===== src/rtl/spi_flash_cmd_master.sv =====
// Single-lane mode-0 SPI master: one flash transaction per command
// (opcode, optional 24-bit address, then N response bytes).
// Ports: clk/reset (sync, active-high); io_cmd_* command stream in;
// io_rsp_* response byte stream out; io_busy status; io_spi_* flash pins.
// Macro SPI_FLASH_ADDR_EN: when defined, the address phase is built and
// io_cmd_has_addr is honoured; otherwise io_cmd_has_addr/io_cmd_addr are ignored.
module spi_flash_cmd_master #(
  parameter int CLK_DIV = 2,
  parameter int LEN_W   = 4
) (
  input  logic             clk,
  input  logic             reset,
  input  logic             io_cmd_valid,
  output logic             io_cmd_ready,
  input  logic [7:0]       io_cmd_opcode,
  input  logic             io_cmd_has_addr,
  input  logic [23:0]      io_cmd_addr,
  input  logic [LEN_W-1:0] io_cmd_rsp_len,
  output logic             io_rsp_valid,
  input  logic             io_rsp_ready,
  output logic [7:0]       io_rsp_data,
  output logic             io_busy,
  output logic             io_spi_sclk,
  output logic             io_spi_mosi,
  input  logic             io_spi_miso,
  output logic             io_spi_ss
);

  localparam int DIV_W = (CLK_DIV > 1) ? $clog2(CLK_DIV) : 1;
  localparam logic [DIV_W-1:0] DIV_MAX = DIV_W'(CLK_DIV - 1);

  // opcode[7] goes straight to mosi on accept, so the shifter holds the rest
`ifdef SPI_FLASH_ADDR_EN
  localparam int TX_W = 31;
`else
  localparam int TX_W = 7;
`endif

  typedef enum logic [2:0] {
    S_IDLE, S_SETUP, S_CMD, S_ADR, S_RSP, S_HOLD, S_GAP
  } state_t;

  state_t           state_q, state_d;
  logic [DIV_W-1:0] div_q, div_d;
  logic [4:0]       bit_q, bit_d;
  logic [TX_W-1:0]  tx_q, tx_d;
  logic [6:0]       rx_q, rx_d;
  logic [LEN_W-1:0] rem_q, rem_d;
  logic             ss_q, ss_d;
  logic             sclk_q, sclk_d;
  logic             mosi_q, mosi_d;
  logic             rsp_valid_q, rsp_valid_d;
  logic [7:0]       rsp_data_q, rsp_data_d;

  logic   accept, stall, tick, shifting, fall;
  state_t rsp_or_hold, after_cmd;

`ifdef SPI_FLASH_ADDR_EN
  logic has_addr_q, has_addr_d;
`else
  logic unused_addr;
  assign unused_addr = ^{io_cmd_has_addr, io_cmd_addr};
`endif

  assign accept   = (state_q == S_IDLE) && io_cmd_valid && !rsp_valid_q;
  // next byte may not start while the previous one is still unconsumed
  assign stall    = (state_q == S_RSP) && (bit_q == 5'd0) && !sclk_q &&
                    rsp_valid_q && !io_rsp_ready;
  assign tick     = (div_q == DIV_MAX) && !stall;
  assign shifting = (state_q == S_CMD) || (state_q == S_ADR) ||
                    (state_q == S_RSP);
  assign fall     = tick && sclk_q && shifting;

  assign rsp_or_hold = (rem_q != '0) ? S_RSP : S_HOLD;
`ifdef SPI_FLASH_ADDR_EN
  assign after_cmd = has_addr_q ? S_ADR : rsp_or_hold;
`else
  assign after_cmd = rsp_or_hold;
`endif

  always_ff @(posedge clk) begin
    if (reset) begin
      state_q     <= S_IDLE;
      div_q       <= '0;
      bit_q       <= '0;
      tx_q        <= '0;
      rx_q        <= '0;
      rem_q       <= '0;
      ss_q        <= 1'b1;
      sclk_q      <= 1'b0;
      mosi_q      <= 1'b0;
      rsp_valid_q <= 1'b0;
      rsp_data_q  <= '0;
`ifdef SPI_FLASH_ADDR_EN
      has_addr_q  <= 1'b0;
`endif
    end else begin
      state_q     <= state_d;
      div_q       <= div_d;
      bit_q       <= bit_d;
      tx_q        <= tx_d;
      rx_q        <= rx_d;
      rem_q       <= rem_d;
      ss_q        <= ss_d;
      sclk_q      <= sclk_d;
      mosi_q      <= mosi_d;
      rsp_valid_q <= rsp_valid_d;
      rsp_data_q  <= rsp_data_d;
`ifdef SPI_FLASH_ADDR_EN
      has_addr_q  <= has_addr_d;
`endif
    end
  end

  always_comb begin
    state_d = state_q;
    unique case (state_q)
      S_IDLE:  if (accept) state_d = S_SETUP;
      S_SETUP: if (tick) state_d = S_CMD;
      S_CMD:   if (fall && bit_q == 5'd7) state_d = after_cmd;
`ifdef SPI_FLASH_ADDR_EN
      S_ADR:   if (fall && bit_q == 5'd23) state_d = rsp_or_hold;
`endif
      S_RSP:   if (fall && bit_q == 5'd7 && rem_q == LEN_W'(1))
                 state_d = S_HOLD;
      S_HOLD:  if (tick) state_d = S_GAP;
      S_GAP:   if (tick) state_d = S_IDLE;
      default: state_d = S_IDLE;
    endcase
  end

  always_comb begin
    div_d       = div_q;
    bit_d       = bit_q;
    tx_d        = tx_q;
    rx_d        = rx_q;
    rem_d       = rem_q;
    ss_d        = ss_q;
    sclk_d      = sclk_q;
    mosi_d      = mosi_q;
    rsp_valid_d = rsp_valid_q;
    rsp_data_d  = rsp_data_q;
`ifdef SPI_FLASH_ADDR_EN
    has_addr_d  = has_addr_q;
`endif

    if (state_q == S_IDLE || tick) div_d = '0;
    else if (!stall)               div_d = div_q + 1'b1;

    if (rsp_valid_q && io_rsp_ready) rsp_valid_d = 1'b0;

    if (accept) begin
      ss_d   = 1'b0;
      mosi_d = io_cmd_opcode[7];
      bit_d  = '0;
      rem_d  = io_cmd_rsp_len;
`ifdef SPI_FLASH_ADDR_EN
      tx_d       = {io_cmd_opcode[6:0], io_cmd_addr};
      has_addr_d = io_cmd_has_addr;
`else
      tx_d       = io_cmd_opcode[6:0];
`endif
    end

    if (tick && shifting) sclk_d = ~sclk_q;

    if (fall) begin
      bit_d = bit_q + 5'd1;
      tx_d  = {tx_q[TX_W-2:0], 1'b0};
      // mosi carries data only while the next half-bit is still CMD/ADR
      mosi_d = ((state_d == S_CMD) || (state_d == S_ADR)) ?
               tx_q[TX_W-1] : 1'b0;
      if (state_d != state_q) bit_d = '0;
      if (state_q == S_RSP) begin
        rx_d = {rx_q[5:0], io_spi_miso};
        if (bit_q == 5'd7) begin
          rsp_data_d  = {rx_q, io_spi_miso};
          rsp_valid_d = 1'b1;
          rem_d       = rem_q - 1'b1;
          bit_d       = '0;
        end
      end
    end

    if (state_q == S_HOLD && tick) ss_d = 1'b1;
  end

  assign io_cmd_ready = (state_q == S_IDLE) && !rsp_valid_q;
  assign io_busy      = (state_q != S_IDLE);
  assign io_rsp_valid = rsp_valid_q;
  assign io_rsp_data  = rsp_data_q;
  assign io_spi_sclk  = sclk_q;
  assign io_spi_mosi  = mosi_q;
  assign io_spi_ss    = ss_q;

endmodule


===== config.mk =====
export PLATFORM = asap7
export DESIGN_NAME = spi_flash_cmd_master
export DESIGN_NICKNAME = d
export VERILOG_FILES = /design/src/rtl/spi_flash_cmd_master.sv
export SDC_FILE = /design/constraint.sdc
export NUM_CORES = 1
export LEC_CHECK = 0
export BUFFER_PORTS_ARGS = -buffer_cell BUFx2_ASAP7_75t_R
export CELL_PAD_IN_SITES_DETAIL_PLACEMENT = 1
export CELL_PAD_IN_SITES_GLOBAL_PLACEMENT = 1
export CORE_AREA = 3 3 10.3 14.1
export CORNER = BC
export CTS_BUF_LIST = BUFx2_ASAP7_75t_R BUFx4_ASAP7_75t_R BUFx8_ASAP7_75t_R
export CTS_CLUSTER_DIAMETER = 50
export DETAILED_ROUTE_END_ITERATION = 7
export DIE_AREA = 0 0 13.3 17.1
export PLACE_DENSITY_LB_ADDON = 0.1
export SYNTH_ARGS = -nofsm -noshare
export SYNTH_HDL_FRONTEND = slang
export SYNTH_SLANG_ARGS = --single-unit
export TNS_END_PERCENT = 100

===== constraint.sdc =====
# times in ps, capacitances in fF
create_clock -name clk -period 180 [get_ports clk]
set_clock_uncertainty 5 [all_clocks]
set_input_delay 45 -clock clk [delete_from_list [all_inputs] [get_ports clk]]
set_output_delay 45 -clock clk [all_outputs]
set_load 10 [all_outputs]

==> results of run 1 <==
-- critical path, cell delays in order (launching register included) --
cell,delay [ps]
DFFHQNx1,41
BUFx3,16
AND2x4,15
AND3x4,21
BUFx12f,15
-- cell type report --
cell class | count | area share
clock buffer | 8 | 0.0235
tap | 80 | 0.0588
timing repair buffer | 81 | 0.190
multi-input combinational | 151 | 0.404
inverter | 33 | 0.0375
sequential | 39 | 0.287
-- through the flow --
step	std cells	instance area, um2	setup TNS [ps]	worst slack [ps]
5_1_grt	392	39.7	-246	-25.4
3_5_place_dp	375	37.0	-97.8	-10.4
3_3_place_gp	375	37.0	-84.8	-11.1
6_report	392	39.7	-139	-20.6
4_1_cts	388	39.3	-143	-22.4
2_1_floorplan	240	30.1	-20.3	-9.38
-- synth_stat cells (all sizes together) --
library cell | number | area, um2
AND2 | 8 | 0.700
AND3 | 8 | 0.700
AND4 | 4 | 0.423
AND5 | 2 | 0.233
AO21 | 15 | 1.31
AO221 | 2 | 0.306
AO32 | 11 | 1.28
AOI21 | 8 | 0.933
AOI211 | 2 | 0.350
AOI22 | 1 | 0.146
BUF | 17 | 1.50
DFFHQN | 39 | 11.4
INV | 33 | 1.44
NAND2 | 17 | 1.49
NOR2 | 15 | 1.31
NOR3 | 1 | 0.160
OA21 | 17 | 1.74
OA211 | 15 | 1.75
OAI21 | 2 | 0.233
OAI22 | 1 | 0.146
OR2 | 4 | 0.350
OR3 | 9 | 0.802
OR4 | 1 | 0.102
OR5 | 5 | 0.583
XNOR2 | 3 | 0.481
-- logic make-up (layout without fill, tap and decap cells) --
kind of cell	after synthesis	in the layout	synth area share
compound gates	74	74	0.275
simple gates	74	74	0.230
buf+inv	50	122	0.0987
flops	39	39	0.381
xor+xnor	3	3	0.0161
-- per-layer routing --
layer	up-vias	wire length (um)
M1	979	-
M2	1292	262
M3	75	414
M4	25	47
M5	0	36
M6	0	0
M7	-	0
-- sequential cells by signal (all words and copies together) (netlist names) --
signal and flops:
io_rsp_data 8, div_q 1, rx_q 7, bit_q 5
tx_q 7, io_spi_mosi 1, io_spi_sclk 1, rem_q 4
state_q 3, io_rsp_valid 1, io_spi_ss 1
-- report_power, final --
part	switching [uW]	internal (uW)	total (uW)
combinational	61.2	63.0	124
sequential	7.59	338	345
clock	109	123	232
-- repair_timing --
action | CTS | global route
hold buffers | 0 | 0
setup buffers | 5 | 4
setup endpoints to repair | 16 | 31
pin swaps | 3 | 4
gates resized for setup | 22 | 3
-- cells in the final DEF, fill, tap and decap left out, types with 2 or more instances in the layout --
cell and instances:
INVx1 31, OR3x2 2, AND2x2 7, OR5x1 5
BUFx3 43, BUFx6f 11, BUFx4 5, AND4x2 2
AND5x1 2, AOI21x1 8, BUFx8 2, AOI211x1 2
OR2x2 4, BUFx2 27, XNOR2x2 3, AND3x4 2
AO21x1 15, DFFHQNx1 38, AND3x1 6, AO32x1 11
NAND2x1 15, OA211x2 15, OR3x1 7, OA21x2 17
NOR2x1 14, OAI21x1 2, NAND2x2 2, AND4x1 2
-- worst paths after layout --
kind                                   startpoint        endpoint  slack (ps)  depth (start not counted)
worst max-delay path                   state_q[2]    io_cmd_ready         -21                          4
worst min-delay path            io_cmd_rsp_len[2]        rem_q[2]          12                          3
worst max register to register         state_q[2]        bit_q[3]         -14                          7
worst min register to register     io_rsp_data[6]  io_rsp_data[6]          32                          1
==> out/results.ini, run 1 <==
[global_route]
grt_max_degree = 31
use_m4 = 0.0168
grt.busiest_layer = M3
grt_util_m3 = 0.0904
grt_pass1_vias = 2369
grt_usage = 0.0404
grt_overflow = 0
use_m2 = 0.0704
grt_pass1_wl_um = 1180

[detailed_routing]
antenna_left = 0
avgRoutedWirePerCell_um = 1.94
drt_pre_antenna_iters = 3
drc = 0
viasPerCell = 6.05
wirelength_um = 760
vias = 2371
drt_iter0_drc = 78

[floorplan]
die_h_um = 17.1
core_um2 = 78.1
die_w_um = 13.3
fp-row-count = 40
initial_utilization = 0.382
pin_count = 56
dieArea_um2 = 227

[power]
p_leak_uw = 0.0289
power_uw = 702
peakVddDrop_uv = 4820
power_density_nw_per_um2 = 17700

[run]
maxCapViolCount = 0

[layout]
num-nets-final = 353
syn_to_final_growth_pct = 33.0
seq_area_um2 = 11.4
multiInputGateArea_um2 = 16.0
finish.utilization = 0.508
drive_gt1_frac = 0.478
num_antenna_cells = 0
fill_cells = 578

[logic_synthesis]
synth_cells = 240
ys_warn_count = 1
synth_area_um2 = 29.8
ys_seq_area_frac = 0.381
ys_ff_latch = 39
syn_avg_cell_area_um2 = 0.124
yosys.cell_types.count = 30
synth_nets = 282

[timing]
max_slew_margin = 0.888
period_minus_slack_ps = 201
hold_ws_ps = 12.0
tightest_slew_ps = 35.8
fin_crit_sh = 1.11
finalHoldViolations = 0
setup_ws_ps = -20.6
final_max_slew_viol_count = 0
setup_viol = 17
rsz0062_at_grt = true
clock.fmax_ghz = 4.98

[clocking]
clk_pin_slew_ps = 17
cts_tree = built
cts.path.max_buffers = 2
clock-sinks = 39
numCtsBuffers = 5
cts_max_level = 2
cts_root_buf = BUFx4
clk_latency_ps = 42

[placement]
gp_congestion = 0.522
dp_hpwl_um = 591
port_buffers = 30

[worst_setup_path]
critPathArrivalTime_ps = 151
crit_required_ps = 130
crit_type = flop to output port
start_kind = flop
worstPathMaxFanout = 3
end_kind = output port

[hold_path]
hold_path_class = input pin to flop

[outcome]
status = finished, violations left
violations = negative setup slack

(Power assumes the default switching activity.)
==> run 2: changes to the inputs <==
--- a/config.mk
+++ b/config.mk
@@ -8,12 +8,12 @@
 export BUFFER_PORTS_ARGS = -buffer_cell BUFx2_ASAP7_75t_R
 export CELL_PAD_IN_SITES_DETAIL_PLACEMENT = 1
 export CELL_PAD_IN_SITES_GLOBAL_PLACEMENT = 1
-export CORE_AREA = 3 3 10.3 14.1
+export CORE_AREA = 3 3 11 15.2
 export CORNER = BC
 export CTS_BUF_LIST = BUFx2_ASAP7_75t_R BUFx4_ASAP7_75t_R BUFx8_ASAP7_75t_R
 export CTS_CLUSTER_DIAMETER = 50
 export DETAILED_ROUTE_END_ITERATION = 7
-export DIE_AREA = 0 0 13.3 17.1
+export DIE_AREA = 0 0 14 18.2
 export PLACE_DENSITY_LB_ADDON = 0.1
 export SYNTH_ARGS = -nofsm -noshare
 export SYNTH_HDL_FRONTEND = slang
==> run 2 against run 1 <==
Wire length increased by 6.8%. Hold slack got worse by 2.3 ps. Critical path type unchanged. Highest routed layer unchanged. Combinational power increased by 8%. The run still ends with negative setup slack unresolved. Largest power group unchanged.
==> out/results.ini, run 2 (synthesis gave the netlist of run 1 again) <==
[outcome]
status = finished, violations left
violations = negative setup slack

[worst_setup_path]
ff2ff_setup_slack_ps = -20  ; -6 ps
crit_type = flop to output port
r2r_start = state_q[2]
start_kind = flop
end_kind = output port
crit_required_ps = 130  ; about the same
worstPathMaxFanout = 3  ; unchanged
r2r_end = bit_q[3]
worstRegToRegCells = 8  ; +1
critPathArrivalTime_ps = 155  ; +4 ps

[timing]
setup_ws_ps = -24.9  ; -4.32 ps
finalHoldViolations = 0  ; unchanged
setup_viol = 24  ; +7
tightest_slew_ps = 37.4  ; +1.55 ps
rsz0062_at_grt = true
fin_crit_sh = 1.14  ; +0.0240
max_slew_margin = 0.883  ; -0.00485
final_max_slew_viol_count = 0  ; unchanged
clock.fmax_ghz = 4.88  ; -2.1%
period_minus_slack_ps = 205  ; +4.32 ps

[clocking]
clk_pin_slew_ps = 20  ; +3 ps
cts_max_level = 2  ; unchanged
numCtsBuffers = 5  ; unchanged
holdBufCountCts = 0  ; unchanged
cts_root_buf = BUFx4
clock-sinks = 39  ; unchanged
cts.path.max_buffers = 2  ; unchanged
cts_tree = built
clk_latency_ps = 43  ; about the same

[floorplan]
initial_utilization = 0.316  ; -0.0654
dieArea_um2 = 255  ; +12%
die_w_um = 14  ; +5.3%
pin_count = 56  ; unchanged
fp-row-count = 44  ; +10%
core_um2 = 94.3  ; +21%
die_h_um = 18.2  ; +6.4%

[global_route]
grt_max_degree = 31  ; unchanged
grt_pass1_wl_um = 1240  ; +5.4%
grt_pass1_vias = 2418  ; +2.1%
grt_usage = 0.0388  ; -0.00154
grt_overflow = 0  ; unchanged

[layout]
largest_reg_flops = 8  ; unchanged
layout_commonest_cell = BUFx3
num_antenna_cells = 0  ; unchanged
final_area_um2 = 42.1  ; +6.1%
finish.utilization = 0.447  ; -0.0613
num-nets-final = 363  ; +2.8%
syn_to_final_growth_pct = 41.1
mostFrequentLayoutCells = BUFx3 (41), DFFHQNx1 (37), INVx1 (28)
drive_gt1_frac = 0.534  ; +0.0566

[detailed_routing]
wl_m4_um = 57  ; +21%
drc = 0  ; unchanged
wl_m2_um = 288  ; +9.9%
antenna_left = 0  ; unchanged
vias = 2412  ; +1.7%
viasPerCell = 5.88  ; -2.7%
routed.top_layer = M5
avgRoutedWirePerCell_um = 1.98  ; +2.2%
drt_iter0_drc = 65  ; -17%
wirelength_um = 812  ; +6.8%
wl_m3_um = 429  ; +3.6%
drt_pre_antenna_iters = 2  ; -1

[placement]
port_buffers = 30  ; unchanged
gp_congestion = 0.527  ; +0.84%
placed_area_um2 = 37.6  ; +1.6%
dp_hpwl_um = 620  ; +4.9%

[power]
peakVddDrop_uv = 3900  ; -19%
power_density_nw_per_um2 = 16200  ; -8.4%
p_leak_uw = 0.0319  ; +10%

[run]
maxCapViolCount = 0  ; unchanged

[hold_path]
hold_depth = 3  ; unchanged
hold_end = rem_q[2]
hp-start = io_cmd_rsp_len[2]
hold_path_class = input pin to flop

## run 2: cell count changes in the layout (fill, tap and decap cells not counted), sizes merged
cell,before,now
BUF,89,96
INV,33,36
## run 2: power by group
part | total (uW) | internal (uW) | switching, uW
registers | 347 | 337 | 9.76
clock network | 201 | 76.2 | 125
logic | 134 | 69.2 | 64.5
## run 2: per-stage QoR
| stage | TNS (ps) | instances | setup WS [ps] | hold WS [ps] | power [uW] |
|---|---|---|---|---|---|
| detailed placement | -36.5 | 385 | -8.41 | 31.7 | 471 |
| global route | -426 | 410 | -29.9 | 9.00 | 702 |
| CTS | -181 | 400 | -26.0 | 9.04 | 675 |
| floorplan | -20.3 | 240 | -9.38 | 30.1 | 436 |
| finish | -304 | 410 | -24.9 | 9.73 | 682 |
| global placement | -43.0 | 385 | -8.43 | 31.2 | 471 |
## run 2: layout make-up
class                   count  area, um2
clock buffers               5      0.510
clock inverters             3      0.233
fillers                   645       52.2
inverters                  33       1.53
multi-input cells         151       16.8
flip-flops and latches     39       11.4
well taps                  88       2.57
repair buffers             91       9.10
## run 2: what timing repair did
item / CTS / global route
setup buffers: 7 / 11
pin swaps: 4 / 23
resized for setup: 26 / 27
setup endpoints to repair: 13 / 33
## run 2: worst max-delay path by stage
stage / end / startpoint / slack, ps / cells past startpoint
2_1_floorplan: bit_q[3] / bit_q[1] / -9 / 6
5_1_grt: io_cmd_ready / state_q[2] / -30 / 4
4_1_cts: io_cmd_ready / state_q[2] / -26 / 4
3_3_place_gp: bit_q[3] / state_q[1] / -8 / 6
6_report: io_cmd_ready / state_q[2] / -25 / 4
3_5_place_dp: bit_q[3] / io_cmd_valid / -8 / 6
## run 2: worst max-delay path, stage by stage (launching register included)
cell	delay, ps
DFFHQNx1	44
BUFx6f	15
AND2x4	15
AND3x4	21
BUFx12f	15
## run 2: metal layers
layer,GRT usage,vias to the layer above
M6,0,0
M5,0.0156,0
M4,0.0168,22
M3,0.0852,66
M7,0,-
M1,-,999
M2,0.0699,1325
==> run 3: changes to the inputs <==
--- a/config.mk
+++ b/config.mk
@@ -8,12 +8,12 @@
 export BUFFER_PORTS_ARGS = -buffer_cell BUFx2_ASAP7_75t_R
 export CELL_PAD_IN_SITES_DETAIL_PLACEMENT = 1
 export CELL_PAD_IN_SITES_GLOBAL_PLACEMENT = 1
-export CORE_AREA = 3 3 11 15.2
+export CORE_AREA = 3 3 12.8 13
 export CORNER = BC
 export CTS_BUF_LIST = BUFx2_ASAP7_75t_R BUFx4_ASAP7_75t_R BUFx8_ASAP7_75t_R
 export CTS_CLUSTER_DIAMETER = 50
 export DETAILED_ROUTE_END_ITERATION = 7
-export DIE_AREA = 0 0 14 18.2
+export DIE_AREA = 0 0 15.8 16
 export PLACE_DENSITY_LB_ADDON = 0.1
 export SYNTH_ARGS = -nofsm -noshare
 export SYNTH_HDL_FRONTEND = slang
==> run 3 against run 2 <==
Maximum frequency up 1.6%. Design area down 2.2%. Critical path type unchanged. Register-to-register slack better by 6 ps. Hold slack better by 2.5 ps. Critical endpoint unchanged. The flow still finishes with violations (negative setup slack). Non-clock buffer count down 1. Critical path depth unchanged. Worst setup slack better by 3.2 ps. Flip-flop and latch count unchanged.
==> out/results.ini, run 3 (synthesis gave the netlist of run 1 again) <==
[outcome]
status = finished, violations left
violations = negative setup slack

[layout]
final_cell_count_no_fill = 392  ; -4.4%
mostFrequentLayoutCells = BUFx3 (41), DFFHQNx1 (37), INVx1 (31), BUFx2 (31), BUFx6f (21)
final_area_um2 = 41.2  ; -2.2%
layout_commonest_cell = BUFx3
num-nets-final = 362  ; -0.28%
drive_gt1_frac = 0.509  ; -0.0248
num_antenna_cells = 0  ; unchanged
syn_to_final_growth_pct = 38.0
largest_reg_flops = 8  ; unchanged

[worst_setup_path]
max_stage_delay_ps = 45  ; about the same
crit_chain = BUFx6f > AND2x4 > AND3x4 > BUFx12f
worstRegToRegCells = 8  ; unchanged
crit_family = flip-flops
cp_slowest_cell = DFFHQNx1
end_kind = output port
critPathArrivalTime_ps = 152  ; -3 ps
ff2ff_setup_slack_ps = -15  ; +6 ps
r2r_end = tx_q[6]
r2r_start = state_q[1]
cp-startpoint = state_q[2]
start_kind = flop
worstPathMaxFanout = 3  ; unchanged
path_buf_inv = 2  ; unchanged
crit_type = flop to output port
crit_required_ps = 130  ; about the same

[power]
p_switching_uw = 182  ; -9.0%
power_switching_share = 0.280  ; -0.0125
pwr-share-comb = 0.197  ; about the same
power_uw = 649  ; -4.9%
peakVddDrop_uv = 4340  ; +11%
p_clk_frac = 0.270  ; -0.025
cell_internal_pwr_uw = 467  ; -3.3%
power_density_nw_per_um2 = 15800  ; -2.8%
seq_power_share = 0.533  ; +0.024
p_leak_uw = 0.0317  ; -0.44%

[detailed_routing]
antenna_left = 0  ; unchanged
wl_m2_um = 293  ; +1.7%
drc = 0  ; unchanged
drt_iter0_drc = 50  ; -23%
viasPerCell = 6.14  ; +4.3%
wirelength_um = 765  ; -5.8%
wl_m4_um = 60  ; +5.3%
avgRoutedWirePerCell_um = 1.95  ; -1.5%
drt_pre_antenna_iters = 4  ; +2
wl_m3_um = 371  ; -14%
vias = 2405  ; -0.29%

[timing]
rsz0062_at_grt = true
setup_viol = 32  ; +33%
setup-tns-final_ps = -320  ; -15.9 ps
finalHoldViolations = 0  ; unchanged
final_max_slew_viol_count = 0  ; unchanged
fin_crit_sh = 1.12  ; -0.0178
max_slew_margin = 0.887  ; +0.00386
setup_ws_ps = -21.8  ; +3.20 ps
clock.fmax_ghz = 4.96  ; +1.6%
period_minus_slack_ps = 202  ; -3.20 ps
tightest_slew_ps = 36.1  ; -1.23 ps

[global_route]
grt_usage = 0.0368  ; -0.00200
grt_max_degree = 31  ; unchanged
grt_overflow = 0  ; unchanged
grt_pass1_wl_um = 1200  ; -3.9%
grt_pass1_vias = 2394  ; -0.99%

[floorplan]
dieArea_um2 = 253  ; -0.78%
initial_utilization = 0.314  ; -0.00233
die_h_um = 16  ; -12%
core_um2 = 95.0  ; +0.74%
fp-row-count = 36  ; -18%
pin_count = 56  ; unchanged
die_w_um = 15.8  ; +13%

[placement]
port_buffers = 30  ; unchanged
gp_congestion = 0.543  ; +3.2%
place_ws_ps = -4.37  ; +4.04 ps
placed_area_um2 = 37.3  ; -0.93%
place_inst = 371  ; -3.6%
dp_hpwl_um = 576  ; -7.0%

[run]
maxCapViolCount = 0  ; unchanged

[clocking]
cts_root_buf = BUFx2
clk_pin_slew_ps = 27  ; +7 ps
cts_max_level = 2  ; unchanged
clock-sinks = 39  ; unchanged
clk_latency_ps = 40  ; -3 ps
cts.path.max_buffers = 2  ; unchanged
cts_tree = built
numCtsBuffers = 5  ; unchanged

[hold_path]
hp-start = io_cmd_rsp_len[2]
hold_end = rem_q[2]
hold_depth = 3  ; unchanged
hold_path_class = input pin to flop

==> run 3: cell count changes in the layout (fill, tap and decap cells not counted), moves of 2 or more <==
cell    change
BUFx2       +5
BUFx4       -5
BUFx6f      -2
INVx1       +3
INVx2       -3
INVx3       -2
NOR2x1      +2
NOR2x2      -2
==> run 3: worst max-delay path by stage <==
stage | endpoint | cells after the start
global route | io_cmd_ready | 4
CTS | io_cmd_ready | 4
floorplan | bit_q[3] | 6
detailed placement | io_spi_mosi | 7
finish | io_cmd_ready | 4
global placement | io_spi_mosi | 7
==> run 3: metal layers <==
metal	up-vias	GRT usage	part of all wire
M5	0	0.0151	0.052
M4	23	0.0212	0.078
M3	67	0.0729	0.48
M1	996	-	-
M2	1319	0.0704	0.38
M6	0	0	0
M7	-	0	0
==> run 3: through the flow <==
| stage | utilization | hold slack [ps] |
|---|---|---|
| global route | 0.433 | 9.78 |
| floorplan | - | 30.1 |
| CTS | 0.416 | 10.7 |
| detailed placement | 0.392 | 31.5 |
| finish | 0.433 | 12.2 |
| global placement | 0.392 | 31.1 |
==> run 3: power by group through the flow <==
| stage | registers, uW | clock network [uW] | logic, uW |
|---|---|---|---|
| after global routing | 347 | 190 | 134 |
| after floorplan | 356 | 0 | 80.1 |
| final | 346 | 175 | 128 |
| after global placement | 358 | 0 | 114 |
| after detailed placement | 357 | 0 | 114 |
| after CTS | 345 | 180 | 124 |
==> run 3: worst register-to-register path, stage delays in order, from the launching register on <==
cell	delay [ps]
DFFHQNx1	45
BUFx6f	18
BUFx6f	14
AND4x1	16
BUFx6f	17
OR3x2	31
BUFx6f	20
NOR2x1	9
OA21x2	16
==> run 3: repair_timing <==
action / in CTS / in global routing
setup buffers: 6 / 7
pin swaps: 8 / 8
gates resized for setup: 27 / 23
endpoints found under the hold margin: 0 / 0
cloned: 1 / 0
hold buffers: 0 / 0
endpoints found under the setup margin: 12 / 36
==> run 3: final cells by class <==
cell class	count	area [um2]
Fill cell	613	53.8
Multi-Input combinational cell	151	16.5
Sequential cell	39	11.4
Timing Repair Buffer	90	9.07
Tap cell	72	2.10
Inverter	33	1.52
Clock buffer	6	0.539
Clock inverter	1	0.0583
